**src/rtl/core_ctrl_pkg.sv**
```systemverilog
// Shared types and constants for the core run/halt/step controller.
package core_ctrl_pkg;

    typedef enum logic [1:0] {
        ST_BOOT,
        ST_RUN,
        ST_HALT,
        ST_STEP
    } ctrl_state_e;

    typedef enum logic [1:0] {
        CAUSE_NONE,
        CAUSE_DEBUG,
        CAUSE_BREAK,
        CAUSE_STEP
    } halt_cause_e;

    localparam logic [31:0] INST_EBREAK = 32'h0010_0073;

    function automatic logic is_ebreak(input logic [31:0] instr);
        return instr == INST_EBREAK;
    endfunction

endpackage

```
**src/rtl/ctrl_counter.sv**
```systemverilog
// Enable-gated wrap-around counter with asynchronous active-low reset.
module ctrl_counter #(
    parameter int W = 32
) (
    input  logic         clk,
    input  logic         rst,
    input  logic         en,
    output logic [W-1:0] cnt
);

    logic [W-1:0] cnt_q;
    logic [W-1:0] cnt_d;

    always_comb begin
        cnt_d = cnt_q;
        if (en) begin
            cnt_d = cnt_q + W'(1);
        end
    end

    always_ff @(posedge clk or negedge rst) begin
        if (!rst) begin
            cnt_q <= '0;
        end else begin
            cnt_q <= cnt_d;
        end
    end

    assign cnt = cnt_q;

endmodule

```
**src/rtl/core_run_ctrl.sv**
```systemverilog
// Run/halt/single-step controller producing the per-cycle commit enable for
// the single-cycle RV32 datapath, with breakpoint/EBREAK halt and counters.
module core_run_ctrl
    import core_ctrl_pkg::*;
#(
    parameter int XLEN         = 32,
    parameter int CNT_W        = 32,
    parameter int BOOT_CYCLES  = 2,
    parameter bit START_HALTED = 1'b0
) (
    input  logic             clk,
    input  logic             rst,
    input  logic [XLEN-1:0]  pc_out,
    input  logic [31:0]      inst,
    input  logic             halt_req,
    input  logic             resume_req,
    input  logic             step_req,
    input  logic             bp_en,
    input  logic [XLEN-1:0]  bp_addr,
    output logic             pc_en,
    output logic             rf_we_en,
    output logic             halted,
    output logic [1:0]       halt_cause,
    output logic [CNT_W-1:0] cycle_cnt,
    output logic [CNT_W-1:0] instret_cnt
);

    ctrl_state_e state_q;
    ctrl_state_e state_d;
    halt_cause_e halt_cause_q;
    halt_cause_e halt_cause_d;
    logic [3:0]  boot_cnt_q;
    logic [3:0]  boot_cnt_d;
    logic        skip_q;
    logic        skip_d;
    logic        commit;
    logic        brk;
    logic        cycle_en;

    // skip lets the instruction that caused a break execute once after resume
    always_comb begin
        brk          = (bp_en && (pc_out == bp_addr)) || is_ebreak(inst);
        state_d      = state_q;
        halt_cause_d = halt_cause_q;
        boot_cnt_d   = boot_cnt_q;
        skip_d       = skip_q;
        commit       = 1'b0;
        case (state_q)
            ST_BOOT: begin
                if (boot_cnt_q == 4'(BOOT_CYCLES - 1)) begin
                    if (START_HALTED) begin
                        state_d      = ST_HALT;
                        halt_cause_d = CAUSE_NONE;
                    end else begin
                        state_d = ST_RUN;
                    end
                end else begin
                    boot_cnt_d = boot_cnt_q + 4'd1;
                end
            end
            ST_RUN: begin
                skip_d = 1'b0;
                if (halt_req) begin
                    state_d      = ST_HALT;
                    halt_cause_d = CAUSE_DEBUG;
                end else if (brk && !skip_q) begin
                    state_d      = ST_HALT;
                    halt_cause_d = CAUSE_BREAK;
                end else begin
                    commit = 1'b1;
                end
            end
            ST_HALT: begin
                if (step_req) begin
                    state_d = ST_STEP;
                end else if (resume_req) begin
                    state_d = ST_RUN;
                    skip_d  = 1'b1;
                end
            end
            ST_STEP: begin
                commit       = 1'b1;
                state_d      = ST_HALT;
                halt_cause_d = CAUSE_STEP;
            end
            default: begin
                state_d = ST_BOOT;
            end
        endcase
    end

    always_ff @(posedge clk or negedge rst) begin
        if (!rst) begin
            state_q      <= ST_BOOT;
            halt_cause_q <= CAUSE_NONE;
            boot_cnt_q   <= 4'd0;
            skip_q       <= 1'b0;
        end else begin
            state_q      <= state_d;
            halt_cause_q <= halt_cause_d;
            boot_cnt_q   <= boot_cnt_d;
            skip_q       <= skip_d;
        end
    end

    assign cycle_en   = (state_q != ST_BOOT);
    assign pc_en      = commit;
    assign rf_we_en   = commit;
    assign halted     = (state_q == ST_HALT);
    assign halt_cause = halt_cause_q;

    ctrl_counter #(.W(CNT_W)) u_cycle_cnt (
        .clk (clk),
        .rst (rst),
        .en  (cycle_en),
        .cnt (cycle_cnt)
    );

    ctrl_counter #(.W(CNT_W)) u_instret_cnt (
        .clk (clk),
        .rst (rst),
        .en  (commit),
        .cnt (instret_cnt)
    );

endmodule
```
**config.mk**
```make
export PLATFORM = asap7
export DESIGN_NAME = core_run_ctrl
export DESIGN_NICKNAME = d
export VERILOG_FILES = /design/src/rtl/core_ctrl_pkg.sv /design/src/rtl/ctrl_counter.sv /design/src/rtl/core_run_ctrl.sv
export SDC_FILE = /design/constraint.sdc
export NUM_CORES = 1
export LEC_CHECK = 0
export ABC_AREA = 0
export BUFFER_PORTS_ARGS = -buffer_cell BUFx2_ASAP7_75t_R
export CAP_MARGIN = 15
export CORE_UTILIZATION = 57
export CORNER = TC
export CTS_CLUSTER_DIAMETER = 30
export CTS_CLUSTER_SIZE = 28
export DETAILED_ROUTE_END_ITERATION = 7
export PLACE_DENSITY = 0.88
export SYNTH_ARGS = -nofsm -noshare
export SYNTH_HDL_FRONTEND = slang
export SYNTH_SLANG_ARGS = --single-unit
```
**constraint.sdc**
```tcl
# times in ps, capacitances in fF
create_clock -name clk -period 908 [get_ports clk]
set_clock_uncertainty 10 [all_clocks]
set_input_delay 136.2 -clock clk [delete_from_list [all_inputs] [get_ports clk]]
set_output_delay 136.2 -clock clk [all_outputs]
set_load 2 [all_outputs]
```
==> run metrics, run 1 <==
Boundary Pins 171; commonest non-fill, non-tap cell in the layout BUFx2; Required @ worst endpoint 762 ps; Mapped Cells 464; internal power 202.9 uW; CTS max path bufs 2; synthesized area 66.06 sq um; nets@finish 811; Final Cycle Share 65.27%; total negative slack 0 ps; largest net degree at the start of global routing 74; pins over their slew limit 0; WL/cell 1.683 microns; CP Class input pin to output pin; clk sink count 73; CTS buffer count 9; #FFs+latches synth 73; max_cap viols 0; startpoint types input pin; routed length on M4 193 microns; DR iter-0 viols 91; core area 112.6 sq um; postcts setup bufs 0; combinational fraction of design power 38.1%; remaining antenna violation count 0; Post-DP HPWL 1113 microns; routed vias/inst 6.251; row cnt 39; top layer reached by signal wires M5; crit path capture type output pin; Via Count 4951; Starting Density 58.68%; Die ar. 162.9 sq um; Die Ht 12.77 microns; FFs w/ async S/R, synth 100.0%; vias in the first global route 4925; Post-CTS Resized 0; sequential fraction of design power 41.2%; CP Max Fanout 32; synth top area cells DFFASRHQNx1, XNOR2x2, INVx1; count of cell types in the netlist 33; total grt overflow 0; final core area utilization 75.54%; routed length on M2 430 microns; commonest non-fill, non-tap cells in the layout BUFx2, INVx1, DFFASRHQNx1, TIEHIx1, XNOR2x2; Fin. Hold Viols 0; PD cells 3750 nW/um^2; Synth Warn # 1; Synth area leader DFFASRHQNx1; first-pass GRT wire length 2177 microns; IO Port Bufs 170; Data arrival, critical path 446 ps; Sw Pwr 116.0 uW; Net Sw Frac 36.38%; unrepaired setup endpoints after global routing false; Root Driver BUFx4; M3 wire len 632 microns; dominant synthesized flop cell DFFASRHQNx1; Tightest Hold Check Type flip-flop to flip-flop; hold_sp halt_cause[1]; status finished clean; FF-to-FF Start state_q[0]; maximum vdd ir drop 1.677 mV; routability cong. 0.5506; clock power share 20.7%; Total Power 318.9 uW; Worst Tran Pin Value 245.4 ps; drt drc 0; Die W 12.77 microns; CTS tree done; Area Overhead vs Synth 28.74%; Yosys top cell area share 41.89%; final setup fails 0; leakage power 0.06435 uW; CTS Hold Buffers Added 0; fmax 1687 MHz; Global Route Usage Sum 9.997%; n_diodes 0; clock insertion delay at the later pin of the skew report 63 ps; CP startpoint inst[22]; synthesized area per cell 0.1424 sq um; fin crit period 592.7 ps; WL final 1333 microns; Max-Slew Margin vs Limit 23.32%; CTS H-tree depth 3; register area share after synthesis 41.89%; DR pass1 iterations 3; Clk pin slew, worst setup/hold paths 22 ps; share of layout cells above drive strength 1 42.58%
[critical path, cell delays in order]
cell	delay, ps
BUFx2	15
OR4x1	37
OR5x1	47
OR4x1	47
OA21x2	29
OA31x2	61
AND2x2	43
BUFx2	23
[path summary, 6_finish.rpt]
check | endpoint | slack [ps] | depth (start not counted)
setup reg to reg | u_cycle_cnt.cnt[31] | 395 | 7
max in group asynchronous | u_cycle_cnt.cnt[12] | 716 | 2
min in group asynchronous | u_instret_cnt.cnt[0] | 104 | 2
hold / removal | halt_cause[1] | 53 | 1
hold reg to reg | halt_cause[1] | 53 | 1
setup / recovery | rf_we_en | 315 | 8
[sequential cells by signal, summed over array words and instances, names as in the netlist]
| name | cells |
|---|---|
| halt_cause | 2 |
| skip_q | 1 |
| u_instret_cnt.cnt | 32 |
| u_cycle_cnt.cnt | 32 |
| state_q | 2 |
| boot_cnt_q | 4 |
[cells in the mapped netlist (all sizes together), types with 4 or more instances]
| cell | count |
|---|---|
| AO21 | 7 |
| AND4 | 7 |
| XNOR2 | 74 |
| AND3 | 17 |
| AND2 | 25 |
| AO22 | 9 |
| DFFASRHQN | 73 |
| INV | 104 |
| NAND2 | 12 |
| XOR2 | 7 |
| OR2 | 6 |
| NOR2 | 16 |
| OR5 | 9 |
| OAI21 | 12 |
| BUF | 9 |
| AO221 | 4 |
| OR4 | 34 |
| OR3 | 19 |
| OAI22 | 8 |
[cells by family after synthesis]
| family | synth area share [%] |
|---|---|
| AND/OR/NAND/NOR | 20.94 |
| AO/OA/AOI/OAI | 9.380 |
| flip-flops | 41.89 |
| other | 0.06621 |
| buffers and inverters | 8.011 |
| XOR/XNOR | 19.71 |
[power groups by stage]
stage / clock network (uW) / logic [uW] / registers (uW)
5_1_grt: 70.0 / 127 / 133
4_1_cts: 66.8 / 122 / 131
2_1_floorplan: 0 / 97.1 / 124
3_3_place_gp: 0 / 120 / 133
3_5_place_dp: 0 / 122 / 133
6_report: 66.1 / 122 / 131
[through the flow]
stage / cell area [sq um] / setup WS (ps) / cells / hold WS (ps)
after floorplan: 69.21 / 359.4 / 536 / 49.55
after global placement: 83.22 / 319.5 / 776 / 51.69
after detailed placement: 83.22 / 315.0 / 776 / 52.90
after CTS: 85.05 / 314.9 / 792 / 52.75
after global routing: 85.05 / 308.6 / 792 / 53.99
final: 85.05 / 315.3 / 792 / 52.70
[cell type report]
class,count,area (sq um)
Inverter,104,4.549
Timing Repair Buffer,171,12.48
Fill cell,557,27.54
Multi-Input combinational cell,277,33.05
Clock inverter,3,0.2479
Tap cell,78,2.274
Sequential cell,73,27.67
Clock buffer,13,1.575
Tie cell,73,3.193
[per-layer routing]
metal  vias up  global-route usage (%)
M5           0                   4.013
M1        1924                       -
M7           -                       0
M2        2596                   19.80
M6           0                       0
M4          86                   6.048
M3         345                   19.65
No activity file was read; power rests on OpenSTA's default activity.
==> run 2, diff against run 1 <==
Settings changed: CORE_UTILIZATION 57 to 53, PLACE_DENSITY 0.88 to 0.83.
Clock period 908 ps to 610 ps, I/O delays scaled along.
==> run metrics, run 2 (synthesis results as in run 1) <==
CP Max Fanout 32 (unchanged); nets@finish 812 (was 811); core area 123.1 sq um (was 112.6 sq um); status finished clean (unchanged); CTS H-tree depth 3 (unchanged); Fin. Hold Viols 0 (unchanged); first-pass GRT wire length 2219 microns (was 2177 microns); CP peak stage delay 63 ps (was 61 ps); Clk pin slew, worst setup/hold paths 22 ps (about the same); Die W 13.16 microns (was 12.77 microns); n_diodes 0 (unchanged); Via Count 4966 (was 4951); row cnt 41 (was 39); Hold EP state_q[1] (was halt_cause[1]); Post-DP HPWL 1121 microns (was 1113 microns); drt drc 0 (unchanged); Reg2Reg Depth 7 (unchanged); Global Route Usage Sum 9.627% (was 9.997%); routability cong. 0.5586 (was 0.5506); final setup fails 0 (unchanged); leakage power 0.06445 uW (was 0.06435 uW); Hold Path Stages 3 (was 1); FF-to-FF Start state_q[1] (was state_q[0]); worst r2r dst u_cycle_cnt.cnt[31] (unchanged); Starting Density 53.65% (was 58.68%); Data arrival, critical path 399 ps (was 446 ps); unrepaired setup endpoints after global routing false (unchanged); reg-to-reg setup timing slack 153 ps (was 395 ps); max_cap viols 0 (unchanged); Area Overhead vs Synth 29.04% (was 28.74%); Required @ worst endpoint 508 ps (was 762 ps); CP Class input pin to output pin (unchanged); Area after DPL 83.43 sq um (was 83.22 sq um); Boundary Pins 171 (unchanged); vias in the first global route 4938 (was 4925); Root Driver BUFx4 (unchanged); CTS tree done (unchanged); CP max-delay cell OA31x2 (unchanged); total grt overflow 0 (unchanged); clk sink count 73 (unchanged); hold_sp step_req (was halt_cause[1]); CTS max path bufs 2 (unchanged); total negative slack 0 ps (unchanged); postcts setup bufs 0 (unchanged); cell breakdown of the critical path BUFx2 -> OR4x1 -> OR5x1 -> OR4x1 -> OA21x2 -> OA31x2 -> AND2x2 -> BUFx2 (unchanged); DR iter-0 viols 70 (was 91); Die Ht 13.16 microns (was 12.77 microns); Max-Slew Margin vs Limit 25.85% (was 23.32%); PD cells 5590 nW/um^2 (was 3750 nW/um^2); share of layout cells above drive strength 1 42.66% (was 42.58%); DR pass1 iterations 3 (unchanged); WL/cell 1.680 microns (was 1.683 microns); commonest non-fill, non-tap cell in the layout BUFx2 (unchanged); fmax 1998 MHz; IO Port Bufs 170 (unchanged); routed vias/inst 6.231 (was 6.251); Worst Tran Pin Value 237.3 ps (was 245.4 ps); WL final 1339 microns (was 1333 microns); largest net degree at the start of global routing 48 (was 74); Final Cell Area 85.25 sq um (was 85.05 sq um); Tightest Hold Check Type input pin to flip-flop (was flip-flop to flip-flop); startpoint types input pin (unchanged); Final Cycle Share 82.04%; CTS Hold Buffers Added 0 (unchanged); fin crit period 500.4 ps; clock insertion delay at the later pin of the skew report 63 ps (about the same); Post-CTS Resized 0 (unchanged); pins over their slew limit 0 (unchanged); Die ar. 173.3 sq um (was 162.9 sq um); crit path capture type output pin (unchanged); WHS 37.61 ps (was 52.70 ps); commonest non-fill, non-tap cells in the layout BUFx2, INVx1, DFFASRHQNx1, TIEHIx1, XNOR2x2 (unchanged); maximum vdd ir drop 3.699 mV (was 1.677 mV); remaining antenna violation count 0 (unchanged); CTS buffer count 9 (unchanged)
[run 2: where the power goes]
part | total (uW) | leakage, uW | internal [uW] | switching (uW)
clock network | 98.6 | 0.00228 | 49.5 | 49.1
registers | 188 | 0.0127 | 154 | 33.3
logic | 190 | 0.0495 | 98.9 | 91.4
total | 477 | 0.0645 | 303 | 174
[run 2: critical path: cells and delay by family]
family / cells / cell delay [ps]
AO/OA/AOI/OAI: 2 / 91
buffers and inverters: 2 / 39
AND/OR/NAND/NOR: 4 / 172
[run 2: area by class of cell]
class | count | area [sq um]
flip-flops and latches | 73 | 27.67
repair buffers | 172 | 12.57
clock inverters | 3 | 0.2479
tie cells | 73 | 3.193
well taps | 82 | 2.391
multi-input cells | 277 | 33.05
fillers | 605 | 37.89
clock buffers | 13 | 1.575
inverters | 104 | 4.549
[run 2: through the flow]
stage / utilization (%) / total power, uW / setup WS [ps] / instances
2_1_floorplan: - / 328.8 / 150.8 / 536
4_1_cts: 69.23 / 478.7 / 108.1 / 797
5_1_grt: 69.23 / 494.9 / 101.8 / 797
3_3_place_gp: 67.75 / 378.1 / 110.5 / 781
6_report: 69.23 / 476.5 / 109.6 / 797
3_5_place_dp: 67.75 / 381.5 / 107.5 / 781
[run 2: worst max-delay path by stage]
stage                     cells past startpoint  startpoint  slack [ps]        to
after floorplan                               8    inst[22]         151  rf_we_en
after global placement                        8    inst[22]         110  rf_we_en
after detailed placement                      8    inst[22]         107     pc_en
after CTS                                     8    inst[22]         108     pc_en
after global routing                          8    inst[22]         102     pc_en
final                                         8    inst[22]         110     pc_en
[run 2: metal layers]
layer / vias to the layer above / wire (microns) / global-route usage (%)
M1: 1925 / - / -
M2: 2611 / 461 / 19.46
M3: 349 / 619 / 18.38
M4: 81 / 178 / 5.769
M5: 0 / 80 / 4.192
M6: 0 / 0 / 0
M7: - / 0 / 0
==> run 3, diff against run 2 <==
Clock period 610 ps to 500 ps, I/O delays scaled along.
==> run metrics, run 3 (synthesis results as in run 1) <==
CP Max Fanout 7 (was 32); CTS max path bufs 2 (unchanged); vias in the first global route 4954 (was 4938); Fin. Hold Viols 0 (unchanged); total grt overflow 0 (unchanged); CP max-delay cell DFFASRHQNx1 (was OA31x2); Data arrival, critical path 461 ps (was 399 ps); worst r2r dst u_instret_cnt.cnt[31] (was u_cycle_cnt.cnt[31]); IO Port Bufs 170 (unchanged); fin cells 799 (was 797); worst path bufs/invs 1 (was 2); total negative slack 0 ps (unchanged); Levels on crit path 7 (was 8); first-pass GRT wire length 2213 microns (was 2219 microns); Total Power 590.9 uW (was 476.5 uW); Worst Tran Pin Value 150.5 ps (was 237.3 ps); Via Count 4968 (was 4966); area of the multi-input gates 33.05 sq um (unchanged); drt drc 0 (unchanged); Global Route Usage Sum 9.566% (was 9.627%); nets@finish 814 (was 812); maximum vdd ir drop 4.254 mV (was 3.699 mV); largest net degree at the start of global routing 43 (was 48); crit path capture type flip-flop (was output pin); Net Sw Frac 35.29% (was 36.47%); Max-Slew Margin vs Limit 52.98% (was 25.85%); Post-DP HPWL 1120 microns (was 1121 microns); routability cong. 0.5448 (was 0.5586); commonest non-fill, non-tap cells in the layout BUFx2, INVx1, DFFASRHQNx1, TIEHIx1, XNOR2x2 (unchanged); Reg area 27.67 sq um (unchanged); Final Cycle Share 85.37%; unrepaired setup endpoints after global routing false (unchanged); commonest non-fill, non-tap cell in the layout BUFx2 (unchanged); clk sink count 73 (unchanged); Required @ worst endpoint 534 ps (was 508 ps); routed vias/inst 6.218 (was 6.231); Die ar. 173.3 sq um (unchanged); FF-to-FF Start u_instret_cnt.cnt[0] (was state_q[1]); Root Driver BUFx4 (unchanged); CP peak stage delay 80 ps (was 63 ps); clock insertion delay at the later pin of the skew report 63 ps (about the same); routed length on M2 451 microns (was 461 microns); Setup WS post-layout 73.15 ps (was 109.6 ps); placed insts 783 (was 781); DR iter-0 viols 92 (was 70); Die W 13.16 microns (unchanged); sequential fraction of design power 38.1% (was 39.4%); CTS tree done (unchanged); startpoint types flip-flop (was input pin); CP delay by family, top simple AND/OR/NAND/NOR gates (unchanged); Area after DPL 83.60 sq um (was 83.43 sq um); combinational fraction of design power 40.2% (was 39.9%); cell breakdown of the critical path OR5x1 -> OR4x1 -> OR5x1 -> OR4x1 -> INVx1 -> AND4x1 -> XNOR2x2 (was BUFx2 -> OR4x1 -> OR5x1 -> OR4x1 -> OA21x2 -> OA31x2 -> AND2x2 -> BUFx2); max_cap viols 0 (unchanged); Area Overhead vs Synth 29.51% (was 29.04%); Sw Pwr 208.5 uW (was 173.8 uW); reg-to-reg setup timing slack 73 ps (was 153 ps); WL final 1329 microns (was 1339 microns); pre-CTS setup slack 80.87 ps (was 107.5 ps); Starting Density 53.65% (unchanged); Post-CTS Resized 0 (unchanged); pins over their slew limit 0 (unchanged); n_diodes 0 (unchanged); CTS H-tree depth 3 (unchanged); clock power share 21.7% (was 20.7%); Tightest Hold Check Type input pin to asynchronous set/reset pin (was input pin to flip-flop); leakage power 0.06494 uW (was 0.06445 uW); postcts setup bufs 0 (unchanged); Clk pin slew, worst setup/hold paths 24 ps (was 22 ps); Setup crit end u_instret_cnt.cnt[31] (was pc_en); # fillers 604 (was 605); CTS buffer count 9 (unchanged); core area 123.1 sq um (unchanged); M3 wire len 595 microns (was 619 microns); fin crit period 426.9 ps; internal power 382.3 uW (was 302.7 uW); DR pass1 iterations 4 (was 3); final setup fails 0 (unchanged); PD cells 6907 nW/um^2 (was 5590 nW/um^2); status finished clean (unchanged); routed length on M4 199 microns (was 178 microns); WL/cell 1.663 microns (was 1.680 microns); row cnt 41 (unchanged); fmax 2343 MHz; CP startpoint u_instret_cnt.cnt[0] (was inst[22]); CTS Hold Buffers Added 0 (unchanged); Reg2Reg Depth 7 (unchanged); Die Ht 13.16 microns (unchanged); Final Cell Area 85.56 sq um (was 85.25 sq um); CP Class flip-flop to flip-flop (was input pin to output pin); Boundary Pins 171 (unchanged); remaining antenna violation count 0 (unchanged); share of layout cells above drive strength 1 42.82% (was 42.66%)
run 3: routing by layer:
| metal | track usage, % | share of wire (%) | up-vias |
|---|---|---|---|
| M7 | 0 | 0 | - |
| M6 | 0 | 0 | 0 |
| M5 | 4.428 | 6.2 | 0 |
| M4 | 5.792 | 15 | 87 |
| M3 | 17.74 | 45 | 359 |
| M2 | 19.70 | 34 | 2591 |
| M1 | - | - | 1931 |
run 3: worst min path at each step:
stage,to,from,cells past startpoint
3_3_place_gp,halt_cause[1],halt_cause[1],1
5_1_grt,state_q[1],step_req,3
4_1_cts,state_q[1],step_req,3
2_1_floorplan,boot_cnt_q[0],rst,0
6_report,u_instret_cnt.cnt[21],rst,1
3_5_place_dp,halt_cause[1],halt_cause[1],1
run 3: cell type report:
| type | count | area share (%) |
|---|---|---|
| repair buffers | 174 | 14.89 |
| multi-input cells | 277 | 38.63 |
| tie cells | 73 | 3.732 |
| well taps | 82 | 2.795 |
| flip-flops and latches | 73 | 32.34 |
| clock buffers | 16 | 2.284 |
| inverters | 104 | 5.317 |
run 3: power by group through the flow:
| stage | registers [uW] | clock network (uW) | logic (uW) |
|---|---|---|---|
| after floorplan | 225 | 0 | 176 |
| after global placement | 228 | 0 | 237 |
| after detailed placement | 230 | 0 | 238 |
| after CTS | 226 | 129 | 239 |
| after global routing | 229 | 135 | 249 |
| final | 225 | 128 | 237 |
run 3: through the flow:
stage / utilization, % / hold slack [ps]
floorplan: - / 43.84
CTS: 69.48 / 20.85
finish: 69.48 / 18.10
global route: 69.48 / 18.91
global placement: 67.89 / 52.84
detailed placement: 67.89 / 54.11
